The PDK used here is IHP SG13G2 with a modified .lib file: the timing, capacitance and power values were changed, while the .lef, .gds and wire RC files are unchanged. All results below are for the modified .lib, and differ from what the original PDK gives.

### config.mk
export PLATFORM = ihp-sg13g2
export DESIGN_NAME = cd2_div
export DESIGN_NICKNAME = d
export VERILOG_FILES = /design/src/rtl/cd_div_pkg.sv /design/src/rtl/cd_trial_sub.sv /design/src/rtl/cd2_div.sv
export SDC_FILE = /design/constraint.sdc
export NUM_CORES = 1
export LEC_CHECK = 0
export ABC_AREA = 1
export BUFFER_PORTS_ARGS = -buffer_cell sg13g2_buf_2
export CAP_MARGIN = 25
export CORE_ASPECT_RATIO = 1.1
export CORE_UTILIZATION = 32
export CTS_CLUSTER_DIAMETER = 60
export DETAILED_ROUTE_END_ITERATION = 16
export HOLD_SLACK_MARGIN = 0.06
export LIB_FILES = /design/modified/sg13g2_stdcell_typ_1p20V_25C.lib
export SYNTH_ARGS = -nofsm -noshare
export SYNTH_HDL_FRONTEND = slang
export SYNTH_SLANG_ARGS = --single-unit
### constraint.sdc
create_clock -name clk -period 1 [get_ports clk]
set_input_delay 0 -clock clk [delete_from_list [all_inputs] [get_ports clk]]
set_output_delay 0 -clock clk [all_outputs]
set_load 0.02 [all_outputs]
### src/rtl/cd_div_pkg.sv
// Shared types and constants for the cd2_div restoring divider.
// The CD_BORROW_DISREGARD_EN build macro selects the trial-subtraction variant in cd_trial_sub.
package cd_div_pkg;

  localparam int unsigned DVD_W = 12;
  localparam int unsigned DVS_W = 4;
  localparam int unsigned Q_W   = 8;
  localparam int unsigned ITER  = 8;
  localparam int unsigned CNT_W = 3;

  localparam logic [Q_W-1:0]   Q_OVF = 8'hFF;
  localparam logic [DVS_W-1:0] R_OVF = 4'hF;

  typedef enum logic [1:0] {StIdle, StCalc, StDone} state_e;

  // The quotient fits in Q_W bits only if the top nibble is below the divisor.
  function automatic logic is_ovf(input logic [DVD_W-1:0] dvd, input logic [DVS_W-1:0] dvs);
    return dvd[DVD_W-1:Q_W] >= dvs;
  endfunction

endpackage

### src/rtl/cd_trial_sub.sv
// One trial subtraction of the restoring divider: diff = minuend - subtrahend, ge = no borrow.
// With CD_BORROW_DISREGARD_EN defined, the borrow out of bit 1 is dropped (approximate mode).
module cd_trial_sub
  import cd_div_pkg::*;
(
  input  logic [DVS_W:0]   minuend,
  input  logic [DVS_W-1:0] subtrahend,
  output logic [DVS_W:0]   diff,
  output logic             ge
);

`ifdef CD_BORROW_DISREGARD_EN
  logic [3:0] hi;

  always_comb begin
    hi   = {1'b0, minuend[4:2]} - {2'b00, subtrahend[3:2]};
    diff = {hi[2:0], minuend[1:0] ^ subtrahend[1:0]};
    ge   = ~hi[3];
  end
`else
  logic [DVS_W+1:0] full;

  always_comb begin
    full = {1'b0, minuend} - {2'b00, subtrahend};
    diff = full[DVS_W:0];
    ge   = ~full[DVS_W+1];
  end
`endif

endmodule

### src/rtl/cd2_div.sv
// 12/4-bit unsigned restoring divider, one quotient bit per cycle, valid/ready on both sides.
// Trial-subtraction variant selected by CD_BORROW_DISREGARD_EN (see cd_trial_sub).
module cd2_div
  import cd_div_pkg::*;
(
  input  logic             clk,
  input  logic             rst,
  input  logic             in_valid,
  output logic             in_ready,
  input  logic [DVD_W-1:0] dividend,
  input  logic [DVS_W-1:0] divisor,
  output logic             out_valid,
  input  logic             out_ready,
  output logic [Q_W-1:0]   quotient,
  output logic [DVS_W-1:0] remainder,
  output logic             ovf
);

  state_e             state_q, state_d;
  logic [CNT_W-1:0]   cnt_q;
  logic [DVS_W-1:0]   rem_q;
  logic [DVS_W-1:0]   dvs_q;
  logic [Q_W-1:0]     dq_q;
  logic               ovf_q;

  logic [DVS_W:0]     trial;
  logic [DVS_W:0]     diff;
  logic               ge;
  logic               unused_diff;

  assign trial       = {rem_q, dq_q[Q_W-1]};
  // diff[4] is always 0 whenever ge is set, so only the low nibble is kept.
  assign unused_diff = diff[DVS_W];

  cd_trial_sub u_trial_sub (
    .minuend    (trial),
    .subtrahend (dvs_q),
    .diff       (diff),
    .ge         (ge)
  );

  always_ff @(posedge clk) begin
    if (rst) begin
      state_q <= StIdle;
    end else begin
      state_q <= state_d;
    end
  end

  always_comb begin
    state_d = state_q;
    case (state_q)
      StIdle: begin
        if (in_valid) begin
          state_d = is_ovf(dividend, divisor) ? StDone : StCalc;
        end
      end
      StCalc: begin
        if (cnt_q == CNT_W'(ITER - 1)) begin
          state_d = StDone;
        end
      end
      StDone: begin
        if (out_ready) begin
          state_d = StIdle;
        end
      end
      default: state_d = StIdle;
    endcase
  end

  always_comb begin
    in_ready  = (state_q == StIdle);
    out_valid = (state_q == StDone);
  end

  // dq_q shifts remaining dividend bits out at the top and quotient bits in at the bottom.
  always_ff @(posedge clk) begin
    if (rst) begin
      cnt_q <= '0;
      rem_q <= '0;
      dvs_q <= '0;
      dq_q  <= '0;
      ovf_q <= 1'b0;
    end else begin
      case (state_q)
        StIdle: begin
          if (in_valid) begin
            cnt_q <= '0;
            dvs_q <= divisor;
            if (is_ovf(dividend, divisor)) begin
              dq_q  <= Q_OVF;
              rem_q <= R_OVF;
              ovf_q <= 1'b1;
            end else begin
              dq_q  <= dividend[Q_W-1:0];
              rem_q <= dividend[DVD_W-1:Q_W];
              ovf_q <= 1'b0;
            end
          end
        end
        StCalc: begin
          dq_q  <= {dq_q[Q_W-2:0], ge};
          rem_q <= ge ? diff[DVS_W-1:0] : trial[DVS_W-1:0];
          cnt_q <= cnt_q + 1'b1;
        end
        default: ;
      endcase
    end
  end

  assign quotient  = dq_q;
  assign remainder = rem_q;
  assign ovf       = ovf_q;

endmodule

### ihp-sg13g2_excerpts/config.mk
# Some lines of ihp-sg13g2/config.mk
# The design's config.mk overrides what is set with ?=.
export DONT_USE_CELLS += \
sg13g2_lgcp_1 \
sg13g2_sighold \
sg13g2_slgcp_1 \
sg13g2_dfrbp_2
export CORE_MARGIN ?= 17.5
export PLACE_DENSITY ?= 0.65
export MIN_ROUTING_LAYER    ?= Metal2
export MAX_ROUTING_LAYER    ?= Metal5
### ihp-sg13g2_excerpts/tech.lef
# Some lines of ihp-sg13g2/lef/sg13g2_tech.lef
LAYER Metal1
  TYPE ROUTING ;
  DIRECTION HORIZONTAL ;
  PITCH 0.42 ;
  WIDTH 0.16 ;
END Metal1
LAYER Metal2
  TYPE ROUTING ;
  DIRECTION VERTICAL ;
  PITCH 0.48 ;
  WIDTH 0.20 ;
END Metal2
LAYER Metal3
  TYPE ROUTING ;
  DIRECTION HORIZONTAL ;
  PITCH 0.42 ;
  WIDTH 0.20 ;
END Metal3
LAYER Metal4
  TYPE ROUTING ;
  DIRECTION VERTICAL ;
  PITCH 0.48 ;
  WIDTH 0.20 ;
END Metal4
LAYER Metal5
  TYPE ROUTING ;
  DIRECTION HORIZONTAL ;
  PITCH 0.42 ;
  WIDTH 0.20 ;
END Metal5
# Some lines of ihp-sg13g2/lef/sg13g2_stdcell.lef
SITE CoreSite
  CLASS CORE ;
  SIZE 0.48 BY 3.78 ;
END CoreSite
### ihp-sg13g2_excerpts/setRC.tcl
# Some lines of ihp-sg13g2/setRC.tcl
# Resistance in kohm and capacitance in pF, per um of wire. Final timing uses extracted values instead.
set_layer_rc -layer Metal2 -resistance 2.53519E-03 -capacitance 1.69121E-04
set_layer_rc -layer Metal3 -resistance 1.54329E-03 -capacitance 1.82832E-04
set_layer_rc -layer Metal4 -resistance 6.31424E-04 -capacitance 1.66454E-04
set_layer_rc -layer Metal5 -resistance 6.84051E-04 -capacitance 8.57431E-05
set_wire_rc -signal -resistance 2.07259E-03 -capacitance 1.73072E-04
set_wire_rc -clock -resistance 2.48603E-03 -capacitance 1.44812E-04
### ihp-sg13g2_excerpts/modified/cells.lib
/* modified .lib (not the original values) */
/* An excerpt, not the whole library; the values are the modified ones that the flow read. Cells:
   for some kinds of gate, the type with the most instances after synthesis of the first run. Some
   cells of the worst setup path after layout of the first run are included. Some of that path's
   arcs have their delay table, with only the index points near the path's slews and loads. Of an
   arc's conditions, only those that set its delay on the path are kept. The other tables are
   samples, cut to their first index points. Everything else is left out. */
/* /design/modified/sg13g2_stdcell_typ_1p20V_25C.lib (modified) */
library (sg13g2_stdcell_typ_1p20V_25C) {
  delay_model : table_lookup;
  capacitive_load_unit (1,pf);
  leakage_power_unit : "1pW";
  time_unit : "1ns";
  voltage_unit : "1V";
  nom_voltage : 1.2;
  power_lut_template (POWER_7x7ds1) {
    variable_1 : input_transition_time;
    variable_2 : total_output_net_capacitance;
  }
  lu_table_template (TIMING_DELAY_7x7ds1) {
    variable_1 : input_net_transition;
    variable_2 : total_output_net_capacitance;
  }
  power_lut_template (passive_POWER_7x1ds1) {
    variable_1 : input_transition_time;
  }
  cell (sg13g2_a21oi_1) {
    area : 9.072;
    cell_leakage_power : 250.705;
    pin (Y) {
      direction : "output";
      function : "!((A1*A2)+B1)";
      max_capacitance : 0.3;
      internal_power () {
        related_pin : "B1";
        rise_power (POWER_7x7ds1) {
          index_1 ("0.0186, 0.0966");
          index_2 ("0.001, 0.0234, 0.039");
          values ( \
            "0.00227092, 0.00272402, 0.00268222", \
            "0.00221073, 0.00247201, 0.00252065" \
          );
        }
      }
    }
    pin (A1) {
      direction : "input";
      capacitance : 0.00256183;
    }
    pin (A2) {
      direction : "input";
      capacitance : 0.00259207;
    }
    pin (B1) {
      direction : "input";
      capacitance : 0.00244655;
    }
  }
  cell (sg13g2_a21oi_2) {
    area : 14.5152;
    pin (Y) {
      direction : "output";
      function : "!((A1*A2)+B1)";
      max_capacitance : 0.6;
      timing () {
        related_pin : "A1";
        timing_sense : negative_unate;
        timing_type : combinational;
        cell_fall (TIMING_DELAY_7x7ds1) {
          index_1 ("0.0186, 0.0966");
          index_2 ("0.001, 0.0468");
          values ( \
            "0.0295975, 0.109576", \
            "0.0522536, 0.144041" \
          );
        }
      }
    }
    pin (A1) {
      direction : "input";
      capacitance : 0.00494108;
    }
    pin (A2) {
      direction : "input";
      capacitance : 0.00516824;
    }
    pin (B1) {
      direction : "input";
      capacitance : 0.00479409;
    }
  }
  cell (sg13g2_buf_2) {
    area : 9.072;
    cell_leakage_power : 326.781;
    pin (X) {
      direction : "output";
      function : "A";
      max_capacitance : 0.6;
      timing () {
        related_pin : "A";
        timing_sense : positive_unate;
        timing_type : combinational;
        cell_rise (TIMING_DELAY_7x7ds1) {
          index_1 ("0.0186, 0.0966");
          index_2 ("0.001, 0.0468");
          values ( \
            "0.067282, 0.151442", \
            "0.11221, 0.197668" \
          );
        }
      }
    }
    pin (A) {
      direction : "input";
      capacitance : 0.00243591;
    }
  }
  cell (sg13g2_dfrbpq_1) {
    area : 48.9888;
    cell_leakage_power : 959.77;
    pin (Q) {
      direction : "output";
      function : "IQ";
      max_capacitance : 0.3;
    }
    pin (CLK) {
      direction : "input";
      capacitance : 0.00235423;
      internal_power () {
        rise_power (passive_POWER_7x1ds1) {
          index_1 ("0.0186, 0.0966");
          values ( \
            "0.0163493, 0.0157775" \
          );
        }
      }
    }
    pin (D) {
      direction : "input";
      capacitance : 0.00120668;
    }
    pin (RESET_B) {
      direction : "input";
      capacitance : 0.00432366;
    }
    ff (IQ,IQN) {
      clear : "RESET_B'";
      clocked_on : "CLK";
      next_state : "D";
    }
  }
  cell (sg13g2_dfrbpq_2) {
    area : 50.8032;
    pin (Q) {
      direction : "output";
      function : "IQ";
      max_capacitance : 0.6;
      timing () {
        related_pin : "CLK";
        timing_sense : non_unate;
        timing_type : rising_edge;
        cell_rise (TIMING_DELAY_7x7ds1) {
          index_1 ("0.0186, 0.0966");
          index_2 ("0.001, 0.0468, 0.078");
          values ( \
            "0.221072, 0.315803, 0.373301", \
            "0.270637, 0.365356, 0.422811" \
          );
        }
      }
    }
    pin (CLK) {
      direction : "input";
      capacitance : 0.0023622;
    }
    pin (D) {
      direction : "input";
      capacitance : 0.00120979;
    }
    pin (RESET_B) {
      direction : "input";
      capacitance : 0.00436111;
    }
    ff (IQ,IQN) {
      clear : "RESET_B'";
      clocked_on : "CLK";
      next_state : "D";
    }
  }
  cell (sg13g2_inv_1) {
    area : 5.4432;
    cell_leakage_power : 69.9336;
    pin (Y) {
      direction : "output";
      function : "!(A)";
      max_capacitance : 0.3;
      timing () {
        related_pin : "A";
        timing_sense : negative_unate;
        timing_type : combinational;
        cell_fall (TIMING_DELAY_7x7ds1) {
          index_1 ("0.0186, 0.0966");
          index_2 ("0.001, 0.0234");
          values ( \
            "0.0176966, 0.0642119", \
            "0.0353189, 0.104886" \
          );
        }
      }
    }
    pin (A) {
      direction : "input";
      capacitance : 0.0026954;
    }
  }
  cell (sg13g2_nand2_1) {
    area : 7.2576;
    cell_leakage_power : 103.994;
    pin (Y) {
      direction : "output";
      function : "!(A*B)";
      max_capacitance : 0.3;
      timing () {
        related_pin : "B";
        timing_sense : negative_unate;
        timing_type : combinational;
        cell_fall (TIMING_DELAY_7x7ds1) {
          index_1 ("0.0186, 0.0966, 0.174");
          index_2 ("0.001, 0.0234, 0.039");
          values ( \
            "0.0350609, 0.128175, 0.191859", \
            "0.0596944, 0.16506, 0.229528", \
            "0.0739712, 0.196359, 0.264002" \
          );
        }
      }
    }
    pin (A) {
      direction : "input";
      capacitance : 0.00236646;
    }
    pin (B) {
      direction : "input";
      capacitance : 0.00244206;
    }
  }
  cell (sg13g2_nor2_1) {
    area : 7.2576;
    cell_leakage_power : 109.459;
    pin (Y) {
      direction : "output";
      function : "!(A+B)";
      max_capacitance : 0.3;
      internal_power () {
        related_pin : "B";
        rise_power (POWER_7x7ds1) {
          index_1 ("0.0186, 0.0966, 0.174");
          index_2 ("0.001, 0.0234, 0.039");
          values ( \
            "0.00261938, 0.0031093, 0.00311224", \
            "0.00252156, 0.00281228, 0.00285393", \
            "0.00270225, 0.00278635, 0.00280867" \
          );
        }
      }
    }
    pin (A) {
      direction : "input";
      capacitance : 0.00328393;
    }
    pin (B) {
      direction : "input";
      capacitance : 0.00315258;
    }
  }
  cell (sg13g2_nor2_2) {
    area : 10.8864;
    pin (Y) {
      direction : "output";
      function : "!(A+B)";
      max_capacitance : 0.3;
      timing () {
        related_pin : "B";
        timing_sense : negative_unate;
        timing_type : combinational;
        cell_rise (TIMING_DELAY_7x7ds1) {
          index_1 ("0.0186, 0.0966");
          index_2 ("0.001, 0.0234");
          values ( \
            "0.0254699, 0.0814401", \
            "0.0422996, 0.109258" \
          );
        }
      }
    }
    pin (A) {
      direction : "input";
      capacitance : 0.00626759;
    }
    pin (B) {
      direction : "input";
      capacitance : 0.00605267;
    }
  }
  cell (sg13g2_o21ai_1) {
    area : 9.072;
    cell_leakage_power : 257.079;
    pin (Y) {
      direction : "output";
      function : "!((A1+A2)*B1)";
      max_capacitance : 0.3;
      timing () {
        related_pin : "B1";
        timing_sense : negative_unate;
        timing_type : combinational;
        when : "(!A1 * A2)";
        cell_rise (TIMING_DELAY_7x7ds1) {
          index_1 ("0.0186, 0.0966");
          index_2 ("0.001, 0.0234");
          values ( \
            "0.0207069, 0.0820518", \
            "0.0394937, 0.116332" \
          );
        }
      }
    }
    pin (A1) {
      direction : "input";
      capacitance : 0.00256238;
    }
    pin (A2) {
      direction : "input";
      capacitance : 0.00253886;
    }
    pin (B1) {
      direction : "input";
      capacitance : 0.00243932;
    }
  }
  cell (sg13g2_tiehi) {
    area : 7.2576;
    cell_leakage_power : 137.617;
    pin (L_HI) {
      direction : "output";
      function : "1";
    }
  }
  cell (sg13g2_xnor2_1) {
    area : 14.5152;
    cell_leakage_power : 368.11;
    pin (Y) {
      direction : "output";
      function : "!(A^B)";
      max_capacitance : 0.3;
      timing () {
        related_pin : "A";
        timing_sense : non_unate;
        timing_type : combinational;
        cell_rise (TIMING_DELAY_7x7ds1) {
          index_1 ("0.0186, 0.0966, 0.174");
          index_2 ("0.001, 0.0234, 0.039");
          values ( \
            "0.0734347, 0.25166, 0.373068", \
            "0.110616, 0.295087, 0.416987", \
            "0.133714, 0.332595, 0.455548" \
          );
        }
      }
    }
    pin (A) {
      direction : "input";
      capacitance : 0.00421634;
    }
    pin (B) {
      direction : "input";
      capacitance : 0.00381623;
    }
  }
}
# results with the modified .lib
======== Word-level counts from Yosys, hierarchy flattened ========
Index checks and enable logic that the tools add are counted.
operators by class
  add/subtract/negate cells ............... 2
  bitwise logic cells ..................... 1
  equality and inequality tests ........... 6
  mux-type cells .......................... 15
  order comparisons ....................... 1
  reductions and logical operators ........ 5
operators with widths
  operator                                                                number
  8-bit two-way mux                                                       2
  8-bit case mux with 2 select lines                                      1
  4-bit two-way mux                                                       3
  2-bit two-way mux                                                       4
  4-bit case mux with 2 select lines                                      1
  2-bit case mux with 3 select lines                                      1
  3-bit case mux with 2 select lines                                      1
  5-bit by 4-bit subtractor with 6-bit output                             1
  4-bit >= comparator                                                     1
  2-bit != test (second input constant)                                   2
  2-bit AND reduction                                                     2
  3-bit by 1-bit adder with 3-bit output (second input constant)          1
  3-bit equality test (second input constant)                             1
  3-bit two-way mux                                                       1
  3-bit AND reduction                                                     1
  2-bit by 1-bit equality test with 1-bit output (second input constant)  1
  2-bit equality test (second input constant)                             1
  2-bit zero test                                                         1
  2-bit by 1-bit != test with 1-bit output (second input constant)        1
  2-bit nonzero test                                                      1
  1-bit two-way mux                                                       1
  1-bit inverter                                                          1
storage, ports and cells
  register bits ........................... 22
  word-level logic and storage cells ...... 36
  bits of input ports ..................... 20

======== Depth between registers and ports, before layout ========
Gate-level depths: netlist of the first run.
  word-level depth ........................ 4
  gate-level depth with buffers ........... 11
  depth with buffers taken out ............ 11

======== Modules after synthesis ========
From an unflattened synthesis of the first run, not the netlist that was laid out.
second synthesis, totals
  cells, all modules ...................... 202
  area, all modules ....................... 2,757.9 µm²
modules (own cells, without submodules)
  module        area each (µm²)  instances  cells an instance
  cd2_div       2,454.9          1          170
  cd_trial_sub  303.0            1          32

======== Worst setup path after synthesis of the first run ========
No wires, ideal clock.
  path kind ............................... reg2reg
  start ................................... register rem_q[2], in the netlist remainder[2]
  end ..................................... register dq_q[0], in the netlist quotient[0]
  required time ........................... 0.825 ns
  path buffers ............................ 0
  clock period less this slack ............ 1.011 ns
  stages on the path, launching flop included .. 6
  setup slack ............................. -0.011 ns
  arrival ................................. 0.837 ns
  cells stage by stage .................... dfrbpq_1 -> xnor2_1 -> inv_1 -> o21ai_1 -> nand2_1 -> a221oi_1
on the way
  word-level cells in the longest chain between the ends .. 3
RTL lines
  element                                      line                RTL
  start, declared                              cd2_div.sv:21       logic [DVS_W-1:0] rem_q;
  start signal, assigned                       cd2_div.sv:97       rem_q <= dividend[DVD_W-1:Q_W];
  start signal, assigned                       cd2_div.sv:104      rem_q <= ge ? diff[DVS_W-1:0] : trial[DVS_W-1:0];
  5-bit by 4-bit subtractor with 6-bit output  cd_trial_sub.sv:24  full = {1'b0, minuend} - {2'b00, subtrahend};
  1-bit inverter                               cd_trial_sub.sv:26  ge = ~full[DVS_W+1];
  8-bit case mux with 2 select lines           cd2_div.sv:86       case (state_q)
  end signal, assigned                         cd2_div.sv:96       dq_q <= dividend[Q_W-1:0];
  end signal, assigned                         cd2_div.sv:103      dq_q <= {dq_q[Q_W-2:0], ge};
  end, declared                                cd2_div.sv:23       logic [Q_W-1:0] dq_q;
Every way passes these cells.
A chain may end at the register's enable or synchronous reset.

======== Final worst setup path of the first run ========
  start ................................... register rem_q[0], in the netlist remainder[0]
  end ..................................... register dq_q[0], in the netlist quotient[0]
Same word-level chain as after synthesis.

======== The excerpt's cells in the synthesized netlist of the first run ========
instances and area
  cell             number  total area (µm²)
  a21oi_1          36      326.6
  nor2_1           27      196.0
  inv_1            26      141.5
  dfrbpq_1         22      1,077.8
  o21ai_1          16      145.2
  nand2_1          15      108.9
  xnor2_1          3       43.5
  nor2_2           3       32.7
  buf_2            3       27.2
  tiehi            1       7.3
  other types (8)  25      270.3
  total            177     2,376.8

======== Cell delays on the worst setup path of the routed design of the first run ========
Extracted parasitics: loads include the wires, and delays are computed at the effective capacitance, not at the whole load.
launch
  path kind ............................... reg2reg
  clock arrival at the launching flip-flop .. 0.2366 ns
arc by arc
  cell      pins      edge in and out  input wire delay (ns)  slew at the input (ns)  fanout  load capacitance (pF)  arc delay (ns)  arrival at the output (ns)
  dfrbpq_2  CLK -> Q  rise -> rise     0.0000                 0.0536                  4       0.0176                 0.2776          0.5143
  inv_2     A -> Y    rise -> fall     0.0003                 0.0639                  3       0.0169                 0.0460          0.5606
  nor2_2    B -> Y    fall -> rise     0.0002                 0.0345                  3       0.0118                 0.0569          0.6177
  inv_1     A -> Y    rise -> fall     0.0001                 0.0542                  1       0.0031                 0.0311          0.6488
  o21ai_1   B1 -> Y   fall -> rise     0.0000                 0.0201                  1       0.0066                 0.0366          0.6855
  a21oi_2   A1 -> Y   rise -> fall     0.0000                 0.0786                  3       0.0098                 0.0640          0.7495
  o21ai_1   A2 -> Y   fall -> rise     0.0001                 0.0457                  4       0.0170                 0.1442          0.8938
  nand2_1   B -> Y    rise -> fall     0.0003                 0.1550                  1       0.0036                 0.0841          0.9782
  a221oi_1  B1 -> Y   fall -> rise     0.0000                 0.0478                  1       0.0033                 0.1037          1.0820
end of the path
  arrival ................................. 1.0820 ns
  required time ........................... 1.0575 ns
  setup slack ............................. -0.0245 ns

# results with the modified .lib
==> results of run 1 <==
[tightest hold or removal path: cells and delay by family]
family | cells | cell delay [ps]
AO/OA/AOI/OAI | 3 | 140
buffers and inverters | 1 | 70
AND/OR/NAND/NOR | 1 | 50
[placed cells by master (no fill, tap or decap), drive strengths merged]
cell type / synthesis / layout
nor3: 2 / 2
buf: 6 / 70
nor2b: 8 / 8
dfrbpq: 22 / 22
nor2: 30 / 30
o21ai: 16 / 16
tiehi: 1 / 22
nand2: 16 / 16
xnor2: 3 / 3
a21o: 1 / 1
inv: 27 / 27
dlygate4sd3: 0 / 15
a21oi: 36 / 36
a221oi: 8 / 8
a22oi: 1 / 1
[kinds of logic after synthesis]
group / count (synthesis)
AO/OA/AOI/OAI: 62
XOR/XNOR: 3
buffers and inverters: 33
flip-flops: 22
other: 1
AND/OR/NAND/NOR: 56
[per-stage QoR]
| stage | setup TNS [ps] | setup slack, ps | total power [mW] | utilization (%) | hold slack (ps) |
|---|---|---|---|---|---|
| after CTS | -31.2 | -25.2 | 3.08 | 47.4 | 63.6 |
| after global placement | -141 | -31.7 | 2.57 | 41.7 | 201 |
| after global routing | -411 | -97.2 | 3.23 | 48.3 | 87.9 |
| after detailed placement | -409 | -67.8 | 2.58 | 41.7 | 204 |
| final | -54.4 | -24.5 | 3.10 | 48.3 | 70.8 |
| after floorplan | 0 | 12.1 | 2.35 | - | 107 |
[registers in the layout (all words and copies together), names as in the netlist]
signal,cells
state_q,2
cnt_q,3
dvs_q,4
remainder,4
ovf,1
quotient,8
[what timing repair did]
| action | 4_1_cts | 5_1_grt |
|---|---|---|
| endpoints found under the hold margin | 17 | 0 |
| pin swaps | 2 | 6 |
| hold buffers | 15 | 0 |
| gates resized for setup | 10 | 9 |
| setup buffers | 5 | 5 |
| setup endpoints to repair | 11 | 21 |
[how the worst max path moves through the flow]
stage	startpoint	endpoint
after floorplan	remainder[0]$_SDFFE_PP0P_	quotient[0]$_SDFFE_PP0P_
after global placement	state_q[0]$_SDFFE_PP0P_	quotient[1]$_SDFFE_PP0P_
after detailed placement	state_q[0]$_SDFFE_PP0P_	quotient[0]$_SDFFE_PP0P_
after CTS	remainder[2]$_SDFFE_PP0P_	quotient[0]$_SDFFE_PP0P_
after global routing	remainder[0]$_SDFFE_PP0P_	quotient[0]$_SDFFE_PP0P_
final	remainder[0]$_SDFFE_PP0P_	quotient[0]$_SDFFE_PP0P_
[power by group through the flow]
stage	Sequential, mW	Clock, mW	Combinational [mW]
6_report	2.00	0.441	0.663
5_1_grt	2.00	0.490	0.736
4_1_cts	2.00	0.455	0.633
3_5_place_dp	2.02	0	0.558
3_3_place_gp	2.02	0	0.550
2_1_floorplan	2.05	0	0.298
[per-layer routing]
| layer | global-route usage, % | vias to the layer above | routed length, um |
|---|---|---|---|
| Metal1 | - | 785 | - |
| Metal2 | 15.0 | 605 | 3340 |
| Metal3 | 7.68 | 12 | 2110 |
| Metal4 | 0 | 0 | 57 |
| Metal5 | 0 | - | 0 |
[area by class of cell]
class / instances / area [um2] / area share, %
inverters: 27 / 158 / 4.61
tie cells: 22 / 160 / 4.66
flip-flops and latches: 22 / 1090 / 31.8
repair buffers: 78 / 822 / 24.0
clock buffers: 7 / 90.7 / 2.65
multi-input cells: 121 / 1110 / 32.3
==> reports/results.tsv, run 1 <==
stage	metric	value	unit
sta	fin crit share	102	%
worst_hold_path	HP Class	in2reg	
floorplanning	die width	117	um
worst_setup_path	Setup crit start kind	register	
sta	worst-margin pin slew	175	ps
sta	final max-slew violation count	0	
worst_hold_path	hold path start	dividend[9]	
sta	final worst slack	-24.5	ps
synth	#FFs+latches synth	22	
synth	post-synthesis sequential area ratio	45.3	%
outcome	failing checks	setup timing	
place	I/O Buffers	34	
clock_tree	Reg clk slew, reported paths	50	ps
finish	post-route cell area	3430	um2
worst_setup_path	CP Depth	8	
worst_setup_path	crit path kind	reg2reg	
place	Post-DP Area	2960	um2
clock_tree	Worst-Skew Late Latency	240	ps
worst_setup_path	Largest delay share family, worst path	compound AO/OA/AOI/OAI gates	
clock_tree	Longest Clk Path Bufs	2	
power	Net Sw Frac	18.6	%
finish	Final nets	297	
sta	RSZ-0062 raised after global routing	yes	
worst_setup_path	worst path cell trace	inv_2 -> nor2_2 -> inv_1 -> o21ai_1 -> a21oi_2 -> o21ai_1 -> nand2_1 -> a221oi_1	
grt	vias in the first global route	1423	
clock_tree	Root Driver	buf_4	
grt	antenna violations before repair	0	
worst_setup_path	slowest CP cell	dfrbpq_2	
floorplanning	die area	14700	um2
detailed_routing	initial drt markers	74	
place	Placer Congestion	0.499	
power	Leak Pwr	546	nW
worst_setup_path	CP endpoint kind	register	
detailed_routing	drt total wl	5510	um
worst_setup_path	reg2reg start	remainder[0]$_SDFFE_PP0P_	
worst_setup_path	Top cell by count, worst path	o21ai_1	
synth	top post-synthesis cells by area	dfrbpq_1 45%, a21oi_1 14%, nor2_1 8.2%	
sta	Final min period	1020	ps
grt	GRT overflow	0	
run	Max-Cap Viols	0	
synth	Mapped Cells	177	
place	Cells after DPL	246	
finish	Area growth syn-to-layout	44.2	%
synth	Post-synth top cells	36 x a21oi_1, 27 x nor2_1, 26 x inv_1	
worst_setup_path	R2R depth	8	
worst_setup_path	r2r endpoint	quotient[0]$_SDFFE_PP0P_	
finish	number of diodes	0	
synth	mux cell area share after synthesis	0	%
worst_setup_path	Crit path buffers/inverters	2	
sta	Max Clk Rate	0.976	GHz
grt	first-pass GRT wire length	8850	um
grt	pin count of the biggest net entering global routing	9	
floorplanning	Core Rows	23	
sta	Slew Limit Headroom	93.0	%
worst_hold_path	Worst Hold Depth	5	
power	Comb pwr share	21.4	%
detailed_routing	vias after detailed routing	1402	
finish	fillers	462	
power	Psw	578	uW
floorplanning	I/O pins	35	
clock_tree	CTS tree	built	
detailed_routing	1st-pass router iterations	4	
power	Clk pwr share	14.2	%
clock_tree	total CTS buffers	5	
worst_setup_path	critical-path maximum fanout	4	
synth	post-synthesis simple-gate area fraction	18.5	%
sta	skew final	5.71	ps
synth	largest area contributor in the netlist	dfrbpq_1	
grt	GRT Resource Usage Total	5.42	%
synth	Synth top area share	45.3	%
detailed_routing	antenna-violating nets left	0	
clock_tree	clock sinks	22	
worst_setup_path	CP peak stage delay	280	ps
synth	synthesized area	2380	um2
outcome	status	finished, violations left	
power	worst vdd rail ir drop	6990	uV
worst_setup_path	CP arrival	1080	ps
floorplanning	Initial Utilization	33.5	%
detailed_routing	DRC	0	
finish	share of cells above drive strength 1	23.8	%
power	pwr dens	905	nW/um2
power	Internal Power	2.52	mW
synth	post-synthesis compound-gate area fraction	25.7	%
clock_tree	CTS HTree Levels	2	
synth	Synth warnings	1	
floorplanning	Chip Height	125	um
power	sequential share of power	64.4	%
detailed_routing	DR WL/cell	19.9	um
detailed_routing	via/cell ratio	5.06	
finish	fin cells	277	
sta	final setup vio count	3	
sta	max-fanout violation count	0	
worst_hold_path	Worst Hold End	remainder[1]$_SDFFE_PP0P_	
worst_setup_path	reg2reg setup slack	-20	ps
floorplanning	core area	7090	um2
synth	most common cell in the netlist	a21oi_1	
place	dpl hpwl	4370	um
worst_setup_path	WP data required	1060	ps
sta	final hold violations	0	
synth	post-synthesis xor/xnor area fraction	1.83	%
floorplanning	well tap count	0	
synth	average cell area after synthesis	13.4	um2
synth	Cell variety after synth	18	
synth	ys flop type	dfrbpq_1	
synth	main combinational cell family by area after synthesis	compound AO/OA/AOI/OAI gates	
Note: power is estimated with default switching activity, not from simulation.
==> inputs of run 2 (changes only) <==
- ABC_AREA: 1 -> default
# results with the modified .lib
==> reports/results.tsv, run 2 <==
stage	metric	value	unit	change
outcome	status	finished, violations left		unchanged
outcome	failing checks	setup timing		unchanged
floorplanning	die area	15900	um2	was 14,700 um2
finish	number of diodes	0		unchanged
worst_setup_path	worst path cell trace	nor2b_2 -> nor3_2 -> a221oi_1 -> nand2_1 -> xnor2_1 -> a21o_1		was inv_2 -> nor2_2 -> inv_1 -> o21ai_1 -> a21oi_2 -> o21ai_1 -> nand2_1 -> a221oi_1
synth	post-synthesis sequential area ratio	40.6	%	was 45.3%
synth	ys flop type	dfrbpq_1		unchanged
detailed_routing	1st-pass router iterations	4		unchanged
grt	pin count of the biggest net entering global routing	9		unchanged
finish	most common cell after layout, fill and taps aside	buf_2		unchanged
detailed_routing	vias after detailed routing	1567		was 1,402
clock_tree	CTS HTree Levels	2		unchanged
floorplanning	core area	7840	um2	was 7090 um2
place	Placer Congestion	0.474		was 0.499
worst_hold_path	HP Class	in2reg		unchanged
worst_setup_path	Setup crit start kind	register		unchanged
place	dpl hpwl	4770	um	was 4370 um
clock_tree	Root Driver	buf_4		unchanged
detailed_routing	antenna-violating nets left	0		unchanged
floorplanning	die width	122	um	was 117 um
finish	max reg flops	8		unchanged
synth	Synth warnings	1		unchanged
synth	average cell area after synthesis	14.0	um2	was 13.4 um2
floorplanning	Core Rows	24		was 23
floorplanning	I/O pins	35		unchanged
detailed_routing	via/cell ratio	5.26		was 5.06
clock_tree	Reg clk slew, reported paths	60	ps	was 50 ps
place	Cells after DPL	271		was 246
worst_setup_path	CP endpoint kind	register		unchanged
finish	Final nets	317		was 297
synth	Mapped Cells	190		was 177
clock_tree	CTS tree	built		unchanged
grt	vias in the first global route	1640		was 1,423
floorplanning	Initial Utilization	33.9	%	was 33.5%
worst_setup_path	crit path kind	reg2reg		unchanged
synth	top post-synthesis cells by area	dfrbpq_1 41%, a21oi_1 7.5%, o21ai_1 7.2%		was dfrbpq_1 45%, a21oi_1 14%, nor2_1 8.2%
worst_hold_path	Worst Hold Depth	3		was 5
sta	skew final	9.64	ps	was 5.71 ps
power	Leak Pwr	610	nW	was 546 nW
synth	Post-synth top cells	22 x a21oi_1, 22 x dfrbpq_1, 21 x o21ai_1		was 36 x a21oi_1, 27 x nor2_1, 26 x inv_1
floorplanning	Chip Height	131	um	was 125 um
place	I/O Buffers	34		unchanged
worst_setup_path	R2R depth	6		was 8
detailed_routing	WL Metal4	58	um	was 57 um
sta	RSZ-0062 raised after global routing	yes		unchanged
finish	share of cells above drive strength 1	23.2	%	was 23.8%
sta	final max-slew violation count	0		unchanged
worst_hold_path	hold path start	rst		was dividend[9]
sta	final worst slack	-74.9	ps	was -24.5 ps
worst_setup_path	CP arrival	1160	ps	was 1080 ps
sta	Slew Limit Headroom	92.5	%	was 93.0%
finish	post-route cell area	3760	um2	was 3430 um2
clock_tree	Longest Clk Path Bufs	2		unchanged
worst_setup_path	r2r endpoint	remainder[0]$_SDFFE_PP0P_		was quotient[0]$_SDFFE_PP0P_
grt	antenna violations before repair	0		unchanged
worst_setup_path	reg2reg start	remainder[2]$_SDFFE_PP0P_		was remainder[0]$_SDFFE_PP0P_
detailed_routing	DR WL/cell	20.6	um	was 19.9 um
finish	fillers	506		was 462
sta	worst-margin pin slew	189	ps	was 175 ps
clock_tree	Worst-Skew Late Latency	240	ps	about the same
floorplanning	well tap count	0		unchanged
worst_setup_path	WP data required	1090	ps	was 1060 ps
sta	max-fanout violation count	0		unchanged
power	worst vdd rail ir drop	6980	uV	was 6990 uV
finish	Area growth syn-to-layout	41.5	%	was 44.2%
power	Total Power	3.25	mW	was 3.10 mW
clock_tree	total CTS buffers	5		unchanged
place	Post-DP Area	3320	um2	was 2960 um2
finish	fin cells	298		was 277
worst_setup_path	slowest CP cell	dfrbpq_2		unchanged
detailed_routing	wire length on Metal3	2530	um	was 2110 um
clock_tree	clock sinks	22		unchanged
sta	fin crit share	107	%	was 102%
synth	Cell variety after synth	34		was 18
worst_setup_path	reg2reg setup slack	-70	ps	was -20 ps
worst_hold_path	Worst Hold End	quotient[3]$_SDFFE_PP0P_		was remainder[1]$_SDFFE_PP0P_
detailed_routing	wire length on Metal2	3550	um	was 3340 um
run	Max-Cap Viols	0		unchanged
power	pwr dens	865	nW/um2	was 905 nW/um2
grt	GRT overflow	0		unchanged
synth	largest area contributor in the netlist	dfrbpq_1		unchanged
synth	#FFs+latches synth	22		unchanged
worst_setup_path	critical-path maximum fanout	5		was 4
sta	final setup vio count	4		was 3
synth	Synth top area share	40.6	%	was 45.3%
detailed_routing	DRC	0		unchanged
worst_setup_path	CP peak stage delay	300	ps	was 280 ps
detailed_routing	initial drt markers	71		was 74
synth	synthesized area	2660	um2	was 2380 um2
detailed_routing	drt total wl	6140	um	was 5510 um
grt	first-pass GRT wire length	9860	um	was 8850 um
sta	final setup TNS	-219	ps	was -54.4 ps
finish	commonest non-fill, non-tap cells in the layout	39 x buf_2, 30 x buf_1, 22 x a21oi_1, 22 x tiehi, 21 x o21ai_1		was 41 x buf_2, 34 x a21oi_1, 27 x nor2_1
grt	GRT Resource Usage Total	5.42	%	about the same
sta	Max Clk Rate	0.930	GHz	was 0.976 GHz
sta	Final min period	1070	ps	was 1020 ps
sta	final hold violations	0		unchanged
## run 2: timing repair
| item | CTS | global route |
|---|---|---|
| hold buffers | 16 | 0 |
| pin swaps | 4 | 8 |
| endpoints found under the setup margin | 5 | 17 |
| endpoints found under the hold margin | 15 | 0 |
| setup buffers | 2 | 1 |
| resized for setup | 2 | 11 |
## run 2: worst max path at each step
stage | startpoint | slack (ps) | end
6_report | remainder[2]$_SDFFE_PP0P_ | -70 | remainder[0]$_SDFFE_PP0P_
5_1_grt | quotient[7]$_SDFFE_PP0P_ | -150 | remainder[1]$_SDFFE_PP0P_
4_1_cts | quotient[7]$_SDFFE_PP0P_ | -70 | remainder[2]$_SDFFE_PP0P_
3_5_place_dp | quotient[7]$_SDFFE_PP0P_ | -60 | remainder[2]$_SDFFE_PP0P_
3_3_place_gp | remainder[1]$_SDFFE_PP0P_ | -50 | remainder[0]$_SDFFE_PP0P_
2_1_floorplan | quotient[7]$_SDFFE_PP0P_ | -50 | remainder[2]$_SDFFE_PP0P_
## run 2: area by class of cell
cell class	count	area (um2)	share of cell area (%)
repair buffers	88	922	24.5
clock buffers	8	98.0	2.61
inverters	18	112	2.99
flip-flops and latches	22	1090	29.0
tie cells	22	160	4.25
multi-input cells	140	1380	36.7
## run 2: through the flow
stage          util (%)  hold slack (ps)  setup slack, ps
5_1_grt            48.0             74.7             -149
6_report           48.0             61.8            -74.9
2_1_floorplan         -              106            -53.2
4_1_cts            47.2             62.0            -73.2
3_5_place_dp       42.3              201            -62.6
3_3_place_gp       42.3              193            -52.2
## run 2: report_power, final
group | internal [mW] | switching (mW)
clock network | 0.266 | 0.202
registers | 1.97 | 0.0517
logic | 0.399 | 0.363
total | 2.63 | 0.616
## run 2: metal layers
metal	share of wire (%)	GRT usage, %	vias up
Metal1	-	-	867
Metal2	58	13.7	685
Metal3	41	8.41	15
Metal4	0.94	0	0
Metal5	0	0	-
## run 2: cell families after synthesis
group | synth area share, %
other | 0.273
DFF | 40.6
AOI/OAI and AO/OA | 24.2
muxes | 1.37
xor gates and xnor gates | 1.64
and+or+nand+nor | 23.4
buffers and inverters | 8.47
## run 2: critical path, delay by kind of cell (launching register included)
| kind | cells | cell delay (ps) |
|---|---|---|
| flops | 1 | 300 |
| compound gates | 2 | 240 |
| simple gates | 3 | 240 |
| xor+xnor | 1 | 140 |
